<file path="src/rtl/noc_packetizer.sv">
// Network-interface injection stage: turns a message descriptor plus body words into
// HEADTAIL or HEAD/BODY.../TAIL flits toward the router LOCAL port under credit flow control.
module noc_packetizer #(
    parameter int BUFFER_DEPTH      = 4,
    parameter int MAX_BODY_FLITS    = 15,
    parameter int DEST_ADDR_SIZE_X  = 4,
    parameter int DEST_ADDR_SIZE_Y  = 4,
    parameter int HEAD_PAYLOAD_SIZE = 16,
    localparam int FLIT_DATA_SIZE   = DEST_ADDR_SIZE_X + DEST_ADDR_SIZE_Y + HEAD_PAYLOAD_SIZE,
    localparam int LEN_W            = $clog2(MAX_BODY_FLITS + 1),
    localparam int CRED_W           = $clog2(BUFFER_DEPTH + 1),
    localparam int FLIT_W           = FLIT_DATA_SIZE + 2
) (
    input  logic                         clk,
    input  logic                         rst,
    input  logic                         msg_valid_i,
    output logic                         msg_ready_o,
    input  logic [DEST_ADDR_SIZE_X-1:0]  msg_x_dest_i,
    input  logic [DEST_ADDR_SIZE_Y-1:0]  msg_y_dest_i,
    input  logic [HEAD_PAYLOAD_SIZE-1:0] msg_head_pl_i,
    input  logic [LEN_W-1:0]             msg_body_len_i,
    input  logic                         body_valid_i,
    output logic                         body_ready_o,
    input  logic [FLIT_DATA_SIZE-1:0]    body_data_i,
    output logic [FLIT_W-1:0]            flit_o,
    output logic                         flit_valid_o,
    input  logic                         credit_i,
    output logic                         idle_o
);

    // Label encoding occupies the two MSBs of the flit: HEAD=0, BODY=1, TAIL=2, HEADTAIL=3.
    typedef enum logic [1:0] {HEAD = 2'd0, BODY = 2'd1, TAIL = 2'd2, HEADTAIL = 2'd3} flit_label_t;

    typedef struct packed {
        logic [DEST_ADDR_SIZE_X-1:0]  x_dest;
        logic [DEST_ADDR_SIZE_Y-1:0]  y_dest;
        logic [HEAD_PAYLOAD_SIZE-1:0] head_pl;
    } head_data_t;

    typedef struct packed {
        flit_label_t               flit_label;
        logic [FLIT_DATA_SIZE-1:0] data;
    } flit_novc_t;

    typedef enum logic [1:0] {IDLE, SEND_HEAD, SEND_BODY} state_t;

    localparam logic [CRED_W-1:0] CRED_MAX = CRED_W'(BUFFER_DEPTH);
    localparam logic [LEN_W-1:0]  LEN_MAX  = LEN_W'(MAX_BODY_FLITS);

    state_t            state, state_next;
    logic [CRED_W-1:0] credits, credits_next;
    logic [LEN_W-1:0]  remaining, remaining_next;
    head_data_t        head_q;
    flit_novc_t        flit_q, flit_next;
    logic              flit_valid_q;
    logic              has_credit;
    logic              send;

    // Only the credit count registered at the start of the cycle may enable a send.
    assign has_credit = (credits != '0);

    always_comb begin
        state_next     = state;
        remaining_next = remaining;
        flit_next      = flit_q;
        send           = 1'b0;
        msg_ready_o    = 1'b0;
        body_ready_o   = 1'b0;
        case (state)
            IDLE: begin
                msg_ready_o = 1'b1;
                if (msg_valid_i) begin
                    remaining_next = (msg_body_len_i > LEN_MAX) ? LEN_MAX : msg_body_len_i;
                    state_next     = SEND_HEAD;
                end
            end
            SEND_HEAD: begin
                if (has_credit) begin
                    send           = 1'b1;
                    flit_next.data = head_q;
                    if (remaining == '0) begin
                        flit_next.flit_label = HEADTAIL;
                        state_next           = IDLE;
                    end else begin
                        flit_next.flit_label = HEAD;
                        state_next           = SEND_BODY;
                    end
                end
            end
            SEND_BODY: begin
                body_ready_o = has_credit;
                if (body_valid_i && has_credit) begin
                    send           = 1'b1;
                    flit_next.data = body_data_i;
                    remaining_next = remaining - 1'b1;
                    if (remaining == LEN_W'(1)) begin
                        flit_next.flit_label = TAIL;
                        state_next           = IDLE;
                    end else begin
                        flit_next.flit_label = BODY;
                    end
                end
            end
            default: state_next = IDLE;
        endcase
    end

    // A returned credit in the same cycle as a send cancels out; excess returns saturate.
    always_comb begin
        credits_next = credits;
        case ({send, credit_i})
            2'b10:   credits_next = credits - 1'b1;
            2'b01:   credits_next = (credits == CRED_MAX) ? credits : credits + 1'b1;
            default: credits_next = credits;
        endcase
    end

    always_ff @(posedge clk) begin
        if (rst) begin
            state        <= IDLE;
            credits      <= CRED_MAX;
            remaining    <= '0;
            flit_q       <= '0;
            flit_valid_q <= 1'b0;
        end else begin
            state        <= state_next;
            credits      <= credits_next;
            remaining    <= remaining_next;
            flit_q       <= flit_next;
            flit_valid_q <= send;
        end
    end

    always_ff @(posedge clk) begin
        if (state == IDLE && msg_valid_i) begin
            head_q <= '{x_dest: msg_x_dest_i, y_dest: msg_y_dest_i, head_pl: msg_head_pl_i};
        end
    end

    assign flit_o       = flit_q;
    assign flit_valid_o = flit_valid_q;
    assign idle_o       = (state == IDLE) && (credits == CRED_MAX);

`ifndef SYNTHESIS
    // A credit while every router slot is already free means the router returned one it never had.
    always_ff @(posedge clk) begin
        if (!rst) begin
            assert (!(credit_i && credits == CRED_MAX))
                else $error("noc_packetizer: credit_i with credits already at BUFFER_DEPTH");
        end
    end
`endif

endmodule

</file>
<file path="config.mk">
export PLATFORM = asap7
export DESIGN_NAME = noc_packetizer
export DESIGN_NICKNAME = d
export VERILOG_FILES = /design/src/rtl/noc_packetizer.sv
export SDC_FILE = /design/constraint.sdc
export NUM_CORES = 1
export LEC_CHECK = 0
export ABC_AREA = 0
export BUFFER_PORTS_ARGS = -buffer_cell BUFx2_ASAP7_75t_R
export CAP_MARGIN = 20
export CORE_ASPECT_RATIO = 1.4
export CORE_MARGIN = 2
export CORE_UTILIZATION = 30
export CORNER = TC
export DETAILED_ROUTE_END_ITERATION = 8
export PLACE_DENSITY_LB_ADDON = 0.3
export SYNTH_ARGS = -nofsm -noshare
export SYNTH_HDL_FRONTEND = slang
export SYNTH_SLANG_ARGS = --single-unit
</file>
<file path="constraint.sdc">
# times in ps, capacitances in fF
create_clock -name clk -period 235 [get_ports clk]
set_clock_uncertainty 10 [all_clocks]
set_input_delay 23.5 -clock clk [delete_from_list [all_inputs] [get_ports clk]]
set_output_delay 23.5 -clock clk [all_outputs]
set_load 5 [all_outputs]
</file>
* Word-level counts from Yosys, hierarchy flattened
Index checks and enable logic that the tools add are counted.
** Word-level totals
- Register bits after elaboration :: 60
- Output and inout bits :: 30
- Logic and storage cells :: 57
** Cells by class
- $add $sub $neg :: 3
- Equal/unequal tests :: 11
- Mux-type cells :: 21
- Reductions and logical operators :: 13
** Operators with widths (count)
- $mux 26 :: 2
- $pmux 26 s2 :: 1
- $mux 2 :: 7
- $ne 2x2->1 const B :: 5
- $mux 4 :: 2
- $pmux 4 s2 :: 1
- $pmux 2 s3 :: 1
- $pmux 3 s2 :: 1
- $reduce_and 3->1 :: 2
- $reduce_bool 2->1 :: 3
- $eq 2x1->1 const B :: 2
- $eq 2x2->1 const B :: 2
- $eq 4x1->1 const B :: 1
- $logic_not 4->1 :: 1
- $mux 1 :: 4
- $reduce_and 4->1 :: 1
- $sub 4x1->4 const B :: 1
- $add 3x1->3 const B :: 1
- $eq 3x3->1 const B :: 1
- $logic_and 1x1->1 :: 3
- $mux 3 :: 1
- $reduce_bool 3->1 :: 1
- $sub 3x1->3 const B :: 1
- $logic_not 2->1 :: 1
- 2 further kinds :: 2

* Longest topological paths before layout
Gate-level depths: netlist of run 1.
- Word-level depth :: 7
- Depth in mapped cells :: 7
- Gate-level depth less buffers :: 5

* Worst setup path after synthesis of run 1
Ideal clock, no wire load.
- Path kind :: reg2reg
- From :: reg state[1]
- To :: reg flit_q (netlist bit flit_o[1])
- Library setup time :: 20.5 ps
- Arrival :: 223.8 ps
- Data required time :: 204.5 ps
- Path slack :: -19.3 ps
- Cell stages (with the launch flop) :: 7
- Buffers on the path :: 1
- Clock period less this slack :: 254.3 ps
- Path through :: DFFHQNx1 > INVx2 > AND2x2 > BUFx2 > NAND2x1 > OA211x2 > AOI211x1
** Between the ends
- Longest elaborated chain between the ends :: 3
- Elaborated cells between the ends (all ways) :: 7
- Classes of those cells :: eq/ne (4); mux (1); reduce/logical (2)
** Ends and longest elaborated chain
- start, declared :: line 50 : state_t state, state_next;
- start signal, assigned :: line 126 : state <= state_next;
- $eq 2x2->1 or $eq 2x1->1 (tied branches) :: line 69 : case (state)
- $ne 2x2->1 (no source line) or $reduce_bool 2->1 (tied branches)
- $reduce_and 3->1 (no source line)
- end signal, assigned :: line 129 : flit_q <= flit_next;
- end, declared :: line 54 : flit_novc_t flit_q, flit_next;
Parallel ways exist; a longest one is shown, timed or not.
A chain may end at the register's enable or synchronous reset.

* Final worst setup path of run 1
Same ends and word-level chain as after synthesis.

==> results of run 1 <==
worst paths after layout:
check                    startpoint                endpoint  slack [ps]  cells after the start
max           state[1]$_SDFFE_PP0P_  flit_o[1]$_SDFFE_PP0P_         -27                      7
min                msg_head_pl_i[9]     head_q[9]$_DFFE_PP_           4                      4
min reg2reg  flit_o[8]$_SDFFE_PP0P_  flit_o[8]$_SDFFE_PP0P_          48                      1
max reg2reg   state[1]$_SDFFE_PP0P_  flit_o[1]$_SDFFE_PP0P_         -27                      7
layout make-up:
cell class / instances / area, um^2 / area share, %
clock inverters: 3 / 0.219 / 0.335
well taps: 102 / 2.97 / 4.55
flip-flops and latches: 60 / 17.5 / 26.8
inverters: 36 / 1.68 / 2.56
clock buffers: 13 / 1.57 / 2.41
repair buffers: 216 / 20.0 / 30.6
multi-input cells: 190 / 21.4 / 32.8
where the power goes:
| group | switching [uW] | internal, uW | leakage [uW] |
|---|---|---|---|
| sequential | 32.7 | 369 | 0.0136 |
| combinational | 156 | 180 | 0.0480 |
| clock | 115 | 128 | 0.00223 |
| total | 304 | 677 | 0.0639 |
flip-flops by register name, summed over array words and instances (netlist names):
| name | count |
|---|---|
| flit_o | 26 |
| state | 2 |
| remaining | 4 |
| head_q | 24 |
| credits | 3 |
| flit_valid_o | 1 |
cell usage in the layout (no fill, tap or decap), drive strengths merged:
cell and n:
OR3 5, OR4 1, NOR2 30, BUF 229
DFFHQN 60, AOI21 2, OA211 28, NAND2 31
AOI221 1, AO22 1, AOI211 25, XNOR2 1
AND4 4, OAI21 2, AO32 3, INV 39
AND3 9, AND2 8, AO211 1, OA21 4
AO21 33, OR5 1
logic make-up after synthesis:
| kind of cell | Yosys count | share of synthesized area (%) |
|---|---|---|
| flip-flops | 60 | 42.1 |
| AND/OR/NAND/NOR | 89 | 19.1 |
| XOR/XNOR | 1 | 0.386 |
| buffers and inverters | 59 | 8.84 |
| AO/OA/AOI/OAI | 100 | 29.6 |
critical path, cell delays in order (launching register included):
cell and delay [ps]:
DFFHQNx2 64, INVx2 12, BUFx3 20, AND3x4 25, OA21x2 35, BUFx3 28, OA211x2 37, AOI211x1 14
repair_timing:
action	in CTS	in global routing
hold buffers	76	0
setup buffers	13	4
hold endpoints to repair	51	0
setup endpoints to repair	44	61
pin swaps	15	10
gates resized for setup	30	46
gates cloned	5	7
layer usage:
metal | vias to the layer above | GRT usage [%] | routed length [um]
M1 | 1469 | - | -
M2 | 1937 | 10.6 | 433
M3 | 186 | 11.3 | 605
M4 | 59 | 2.41 | 96
M5 | 0 | 2.50 | 71
M6 | 0 | 0 | 0
M7 | - | 0 | 0
per-stage QoR:
stage	hold WS [ps]	power, uW	setup WS, ps
6_report	4.15	981	-27.0
5_1_grt	1.09	1010	-34.9
4_1_cts	1.50	951	-24.0
3_5_place_dp	38.6	665	-24.8
3_3_place_gp	38.4	665	-19.9
2_1_floorplan	21.7	597	-15.3
==> qor.yml, run 1 <==
timing:
  timing.final.crit_period_ps: 262
  slew_headroom_pct: 77.5
  setup_ws_ps: -27.0
  fin_setup_tns_ps: -731
  setup-violations-final: 33
  hold_viol: 0
  report.final.slew_viol_count: 0
  fin_crit_sh_pct: 111
  rsz0062_at_grt: "yes"
  fmax_mhz: 3820
  worst_pin_slew_ps: 72.1
worst_setup_path:
  worstSetupPathType: "flip-flop to flip-flop"
  crit_path_max_fanout: 6
  worst_setup_path_start_kind: "flip-flop"
  cp.required_ps: 271
  crit_path_end_kind: "flip-flop"
  critPathArrivalTime_ps: 298
grt:
  grt_pass1_vias: 3649
  grt_pass1_wl_um: 1790
  grt-ovfl-total: 0
  grt_max_degree: 33
  grt_use_total_pct: 5.50
synthesis:
  ys_seq_area_share_pct: 42.1
  yosys.area.top_type_share_pct: 42.1
  yosysTopAreaCell: "DFFHQNx1"
  yosys_register_bits: 60
  async_reset_ff_share_pct: 0
  netlist_area_um2: 41.6
  ys.flop_type: "DFFHQNx1"
  synthTopCellsByArea: "DFFHQNx1 42%, AOI211x1 11%, OA211x2 7.9%"
  syn_nets: 366
  yosys_warnings: 1
  synth.distinct_cells: 29
  synth.most_common_cell: "DFFHQNx1"
  syn_area_per_cell_um2: 0.135
  synth_cells: 309
  ys_top_cells_by_count: "60 x DFFHQNx1, 33 x AO21x1, 33 x INVx1, 31 x NAND2x1, 30 x NOR2x1"
outcome:
  status: "finished, violations left"
  violations: "setup timing"
floorplanning:
  dieArea_um2: 250
  start_util_pct: 30.6
  ios: 87
  core_area_um2: 136
  die_x_um: 14.0
  fp-row-count: 51
  fp.dieH_um: 17.9
drt:
  wire_per_inst_um: 1.94
  wl_um: 1210
  drtIter0Drc: 76
  drc: 0
  vias_per_cell: 5.89
  antenna_left: 0
  vias: 3651
  dr.pass1.iters: 4
place:
  dpl.cell_count: 499
  port_buffers: 86
  routabilityCongestion: 0.524
  dp_hpwl_um: 745
  placed_area_um2: 51.7
power:
  power_leakage_uw: 0.0639
  ir_worst_vdd_v: 0.00400
  power-per-cell-area_mw_per_mm2: 15000
clocking:
  cts_htree_levels: 3
  clock_sinks: 60
  numCtsBuffers: 9
  path_clk_slew_ps: 22
  clkLatencyLatePin_ps: 62
  cts-root-buf: "BUFx4"
  clockBufferDepth: 2
  cts_tree: "built"
finish:
  fill_cells: 701
  nets: 570
  postLayoutCellArea_um2: 65.4
  drive_gt1_share_pct: 56.8
  area_delta_synth_final_pct: 57.2
  antenna_cells: 0
  utilization_pct: 48.0
  fin_cells: 620
min_path:
  hold_path.class: "input port to flip-flop"
job:
  drv_cap: 0
Note: power is estimated with default switching activity, not from simulation.
==> run 2, diff against run 1 <==
==> constraint.sdc (replaced) <==
# times in ps, capacitances in fF
create_clock -name clk -period 235 [get_ports clk]
set_clock_uncertainty 10 [all_clocks]
set_input_delay 11.75 -clock clk [delete_from_list [all_inputs] [get_ports clk]]
set_output_delay 11.75 -clock clk [all_outputs]
set_load 5 [all_outputs]
==> run 2 against run 1 <==
Effect of this change: the run still ends with setup timing unresolved; via count is 0.49% lower; core utilization is 1.0 points lower; count of clock-buffer cells in the layout stayed put; first-iteration DRC count is 46% lower; maximum frequency is 3.3% higher; total power is 3.6% lower; hold slack worse by 2.2 ps; global-route usage is 0.084 points lower; flip-flop and latch count stayed put; worst setup slack better by 8.3 ps; largest power group unchanged.
==> qor.yml, run 2 (synthesized netlist as in run 1, its figures left out) <==
floorplanning:
  start_util_pct: 30.6  # unchanged
  ios: 87  # unchanged
  core_area_um2: 136  # unchanged
  fp-row-count: 51  # unchanged
  dieArea_um2: 250  # unchanged
  die_x_um: 14.0  # unchanged
  fp.dieH_um: 17.9  # unchanged
worst_setup_path:
  r2r_slack_ps: -19  # +8 ps
  worst_setup_path_start_kind: "flip-flop"
  worstSetupPathType: "flip-flop to flip-flop"
  worstPathCellList: "BUFx3 -> INVx4 -> AND2x4 -> OA21x2 -> BUFx6f -> OA211x2 -> AOI211x1"
  crit_slowest_cell: "DFFHQNx1"
  cp.required_ps: 271  # about the same
  critPathArrivalTime_ps: 290  # -8 ps
  rr_startpoint: "state[0]$_SDFFE_PP0P_"
  critPathTopFamily: "compound AO/OA/AOI/OAI gates"
  crit_path_max_fanout: 12  # +6
  rr_worst_depth: 7  # unchanged
  slowest_delay_ps: 57  # -7 ps
  crit_buf_inv: 3  # unchanged
  rr_endpoint: "flit_o[7]$_SDFFE_PP0P_"
  crit_path_end_kind: "flip-flop"
finish:
  mostFrequentLayoutCells: "204 x BUFx2, 59 x DFFHQNx1, 32 x INVx1"
  multi_input_area_um2: 20.9  # -2.5%
  area_delta_synth_final_pct: 53.9
  nets: 592  # +3.9%
  layout.cells.most_common: "BUFx2"
  utilization_pct: 47.0  # -1.0 points
  seqCellArea_um2: 17.5  # unchanged
  largest_reg_flops: 26  # unchanged
  fill_cells: 704  # +0.43%
  antenna_cells: 0  # unchanged
  drive_gt1_share_pct: 57.2  # +0.47 points
min_path:
  min_from: "body_data_i[11]"
  hold_path.class: "input port to flip-flop"
  hold_end: "flit_o[11]$_SDFFE_PP0P_"
  whs_path_depth: 5  # +1
clocking:
  clock_sinks: 60  # unchanged
  clkLatencyLatePin_ps: 61  # about the same
  numCtsBuffers: 9  # unchanged
  cts-root-buf: "BUFx4"
  path_clk_slew_ps: 20  # -2 ps
  clockBufferDepth: 2  # unchanged
  cts_htree_levels: 3  # unchanged
  cts_tree: "built"
outcome:
  violations: "setup timing"
  status: "finished, violations left"
timing:
  rsz0062_at_grt: "yes"
  report.final.slew_viol_count: 0  # unchanged
  worst_pin_slew_ps: 70.9  # -1.18 ps
  slew_headroom_pct: 77.8  # +0.37 points
  fmax_mhz: 3940  # +3.3%
  timing.final.crit_period_ps: 254  # -8.25 ps
  hold_viol: 0  # unchanged
  setup_ws_ps: -18.8  # +8.25 ps
  fin_crit_sh_pct: 108  # -3.5 points
  setup-violations-final: 31  # -6.1%
drt:
  wl_um: 1130  # -6.6%
  antenna_left: 0  # unchanged
  vias_per_cell: 5.66  # -3.9%
  dr.pass1.iters: 4  # unchanged
  drtIter0Drc: 41  # -46%
  drc: 0  # unchanged
  wire_per_inst_um: 1.75  # -9.8%
  vias: 3633  # -0.49%
place:
  port_buffers: 86  # unchanged
  routabilityCongestion: 0.524  # unchanged
  place_ws_ps: -24.8  # unchanged
  dp_hpwl_um: 745  # unchanged
power:
  combPwrFrac_pct: 32.3  # -2.0 points
  power_leakage_uw: 0.0581  # -9.0%
  power-per-cell-area_mw_per_mm2: 14800  # -1.5%
  switching_share_pct: 30.9  # -0.13 points
  p_seq_share_pct: 42.2  # +1.3 points
  power_switching_uw: 292  # -4.0%
  cellInternalPower_uw: 654  # -3.4%
  p_clk_share_pct: 25.5  # +0.7 points
  ir_worst_vdd_v: 0.00381  # -4.6%
job:
  drv_cap: 0  # unchanged
grt:
  grt-ovfl-total: 0  # unchanged
  grt_pass1_wl_um: 1770  # -0.95%
  grt_max_degree: 33  # unchanged
  grt_use_total_pct: 5.41  # -0.084 points
  grt_pass1_vias: 3739  # +2.5%
[run 2: worst register-to-register path: stages, from the launching register on]
cell      delay (ps)
DFFHQNx1          57
BUFx3             26
INVx4             11
AND2x4            21
OA21x2            33
BUFx6f            27
OA211x2           39
AOI211x1          15
[run 2: final cells by class]
class	count	area share, %
multi-input combinational	190	32.7
timing repair buffer	238	29.9
sequential	60	27.4
tap	102	4.65
inverter	36	2.62
clock buffer	13	2.46
clock inverter	3	0.342
[run 2: power by group through the flow]
| stage | logic, uW | clock network [uW] | registers [uW] |
|---|---|---|---|
| after global placement | 253 | 0 | 412 |
| after floorplan | 190 | 0 | 407 |
| after global routing | 321 | 256 | 402 |
| final | 305 | 242 | 399 |
| after CTS | 298 | 246 | 399 |
| after detailed placement | 254 | 0 | 412 |
[run 2: how the worst max path moves through the flow]
stage	startpoint	endpoint	slack [ps]	cells past startpoint
global route	credits[2]$_SDFFE_PP1P_	flit_o[7]$_SDFFE_PP0P_	-25	6
finish	state[0]$_SDFFE_PP0P_	flit_o[7]$_SDFFE_PP0P_	-19	7
detailed placement	state[1]$_SDFFE_PP0P_	remaining[0]$_SDFFE_PP0P_	-25	5
CTS	credits[2]$_SDFFE_PP1P_	flit_o[13]$_SDFFE_PP0P_	-13	6
global placement	state[1]$_SDFFE_PP0P_	remaining[0]$_SDFFE_PP0P_	-20	5
floorplan	state[1]$_SDFFE_PP0P_	flit_o[15]$_SDFFE_PP0P_	-15	6
[run 2: metrics by stage]
step	TNS, ps	hold WS, ps	total power (uW)	instances	instance area, um^2
CTS	-296	-7.53	944	631	62.6
floorplan	-329	9.95	597	309	41.8
global route	-661	0.269	979	642	64.0
global placement	-383	26.7	665	499	51.7
detailed placement	-460	26.9	665	499	51.7
finish	-437	1.93	946	642	64.0
[run 2: layer usage]
layer	GRT usage (%)	wire length, um
M4	2.25	88
M2	10.3	397
M5	2.70	79
M7	0	0
M6	0	0
M3	11.1	561
[run 2: timing repair]
action	4_1_cts	5_1_grt
pin swaps	6	5
hold buffers	106	12
cloned	2	1
endpoints found under the hold margin	58	12
resized for setup	20	13
setup buffers	9	0
endpoints found under the setup margin	43	48
==> run 3, diff against run 2 <==
- CORE_ASPECT_RATIO: 1.4 -> 0.7
- PLACE_DENSITY_LB_ADDON: 0.3 -> not set
==> run 3 against run 2 <==
Effect of this change: the run still ends with setup timing unresolved; die area barely moved; core utilization is 2.5 points higher; critical path depth is the same; via count grew 4.6%; clock power is 7% lower; routed wire length up 3.2%.
==> qor.yml, run 3 (synthesized netlist as in run 1, its figures left out) <==
floorplanning:
  fp.dieH_um: 13.9  # -23%
  dieArea_um2: 250  # about the same
  die_x_um: 18.1  # +30%
  fp-row-count: 35  # -31%
  ios: 87  # unchanged
  start_util_pct: 31.5  # +0.90 points
  core_area_um2: 132  # -2.9%
clocking:
  clkLatencyLatePin_ps: 61  # about the same
  path_clk_slew_ps: 22  # +2 ps
  clockBufferDepth: 2  # unchanged
  cts_htree_levels: 3  # unchanged
  clock_sinks: 60  # unchanged
  cts_tree: "built"
  numCtsBuffers: 9  # unchanged
  cts-root-buf: "BUFx4"
grt:
  grt_use_total_pct: 5.28  # -0.13 points
  grt_max_degree: 32  # -3.0%
  grt-ovfl-total: 0  # unchanged
  grt_pass1_vias: 3536  # -5.4%
  grt_pass1_wl_um: 1720  # -3.2%
finish:
  drive_gt1_share_pct: 58.6  # +1.4 points
  largest_reg_flops: 26  # unchanged
  utilization_pct: 49.5  # +2.5 points
  mostFrequentLayoutCells: "207 x BUFx2, 60 x DFFHQNx1, 33 x BUFx3"
  area_delta_synth_final_pct: 57.5
  nets: 615  # +3.9%
  layout.cells.most_common: "BUFx2"
  antenna_cells: 0  # unchanged
  fill_cells: 667  # -5.3%
outcome:
  violations: "setup timing"
  status: "finished, violations left"
timing:
  fmax_mhz: 3780  # -4.1%
  setup-violations-final: 36  # +16%
  fin_crit_sh_pct: 113  # +4.6 points
  rsz0062_at_grt: "yes"
  timing.final.crit_period_ps: 265  # +10.9 ps
  hold_viol: 0  # unchanged
  setup_ws_ps: -29.7  # -10.9 ps
  whs_ps: 1.41  # -0.524 ps
  slew_headroom_pct: 78.5  # +0.63 points
  report.final.slew_viol_count: 0  # unchanged
  fin_setup_tns_ps: -663  # -226 ps
  worst_pin_slew_ps: 68.9  # -2.01 ps
drt:
  drtIter0Drc: 80  # +95%
  vias: 3799  # +4.6%
  drc: 0  # unchanged
  dr.pass1.iters: 3  # -1
  antenna_left: 0  # unchanged
  wire_per_inst_um: 1.84  # +4.7%
  vias_per_cell: 6.00  # +6.1%
  wl_um: 1160  # +3.2%
power:
  power_uw: 955  # +0.91%
  power_leakage_uw: 0.0619  # +6.5%
  p_seq_share_pct: 41.8  # -0.4 points
  switching_share_pct: 31.1  # +0.24 points
  p_clk_share_pct: 23.5  # -2.0 points
  power-per-cell-area_mw_per_mm2: 14600  # -1.4%
  cellInternalPower_uw: 658  # +0.55%
  ir_worst_vdd_v: 0.00367  # -3.7%
  power_switching_uw: 297  # +1.7%
  combPwrFrac_pct: 34.7  # +2.4 points
worst_setup_path:
  rr_worst_depth: 7  # unchanged
  rr_startpoint: "state[0]$_SDFFE_PP0P_"
  r2r_slack_ps: -30  # -11 ps
  worstSetupPathType: "flip-flop to flip-flop"
  critPathArrivalTime_ps: 311  # +21 ps
  cp.required_ps: 282  # +10 ps
  worst_setup_path_start_kind: "flip-flop"
  crit_path_end_kind: "flip-flop"
  crit_path_max_fanout: 3  # -9
  rr_endpoint: "credits[2]$_SDFFE_PP1P_"
min_path:
  hold_end: "flit_o[6]$_SDFFE_PP0P_"
  hold_path.class: "input port to flip-flop"
  whs_path_depth: 5  # unchanged
  min_from: "body_data_i[6]"
job:
  drv_cap: 0  # unchanged
place:
  port_buffers: 86  # unchanged
  dp_hpwl_um: 780  # +4.8%
  routabilityCongestion: 0.529  # +0.97%
==> run 3: how the worst max path moves through the flow <==
stage	from	to	slack [ps]	depth (start not counted)
after floorplan	state[1]$_SDFFE_PP0P_	flit_o[15]$_SDFFE_PP0P_	-15	6
after detailed placement	state[0]$_SDFFE_PP0P_	credits[2]$_SDFFE_PP1P_	-21	6
final	state[0]$_SDFFE_PP0P_	credits[2]$_SDFFE_PP1P_	-30	7
after CTS	state[0]$_SDFFE_PP0P_	credits[2]$_SDFFE_PP1P_	-27	7
after global placement	state[0]$_SDFFE_PP0P_	credits[2]$_SDFFE_PP1P_	-17	6
after global routing	state[0]$_SDFFE_PP0P_	credits[0]$_SDFFE_PP0P_	-34	7
==> run 3: metrics by stage <==
stage | setup WS, ps | std cells | instance area, um^2
after global placement | -17.4 | 477 | 51.7
after CTS | -27.4 | 603 | 62.7
after floorplan | -15.3 | 309 | 41.8
final | -29.7 | 633 | 65.5
after global routing | -34.0 | 633 | 65.5
after detailed placement | -21.2 | 477 | 51.7
==> run 3: worst max-delay path: stages, from the launching register on <==
cell and delay (ps):
DFFHQNx1 56, BUFx3 24, BUFx3 20, AND3x2 20
BUFx3 19, OR5x1 44, OA211x2 38, OR3x1 29
==> run 3: metal layers <==
metal	routed length [um]	GRT usage, %	vias up	share of wire, %
M3	509	9.41	180	44
M6	0	0	0	0
M4	114	2.98	53	9.8
M1	-	-	1559	-
M7	0	0	-	0
M2	489	11.9	2005	42
M5	48	1.67	2	4.1
==> run 3: final cells by class <==
| cell class | instances | area (um^2) | area share [%] |
|---|---|---|---|
| clock buffers | 13 | 1.43 | 2.18 |
| multi-input cells | 190 | 20.8 | 31.8 |
| repair buffers | 261 | 21.8 | 33.3 |
| well taps | 70 | 2.04 | 3.12 |
| inverters | 36 | 1.65 | 2.52 |
| clock inverters | 3 | 0.219 | 0.334 |
| flip-flops and latches | 60 | 17.5 | 26.7 |
==> run 3: power by group through the flow <==
stage | Clock, uW | Combinational, uW | Sequential (uW)
final | 224 | 331 | 399
after detailed placement | 0 | 261 | 411
after global placement | 0 | 260 | 411
after CTS | 229 | 313 | 399
after floorplan | 0 | 190 | 407
after global routing | 239 | 347 | 402
==> run 3: repair_timing <==
item	CTS	global route
pin swaps	6	5
resized for setup	29	11
endpoints found under the hold margin	58	20
setup buffers	8	5
endpoints found under the setup margin	54	57
cloned	1	6
hold buffers	101	20
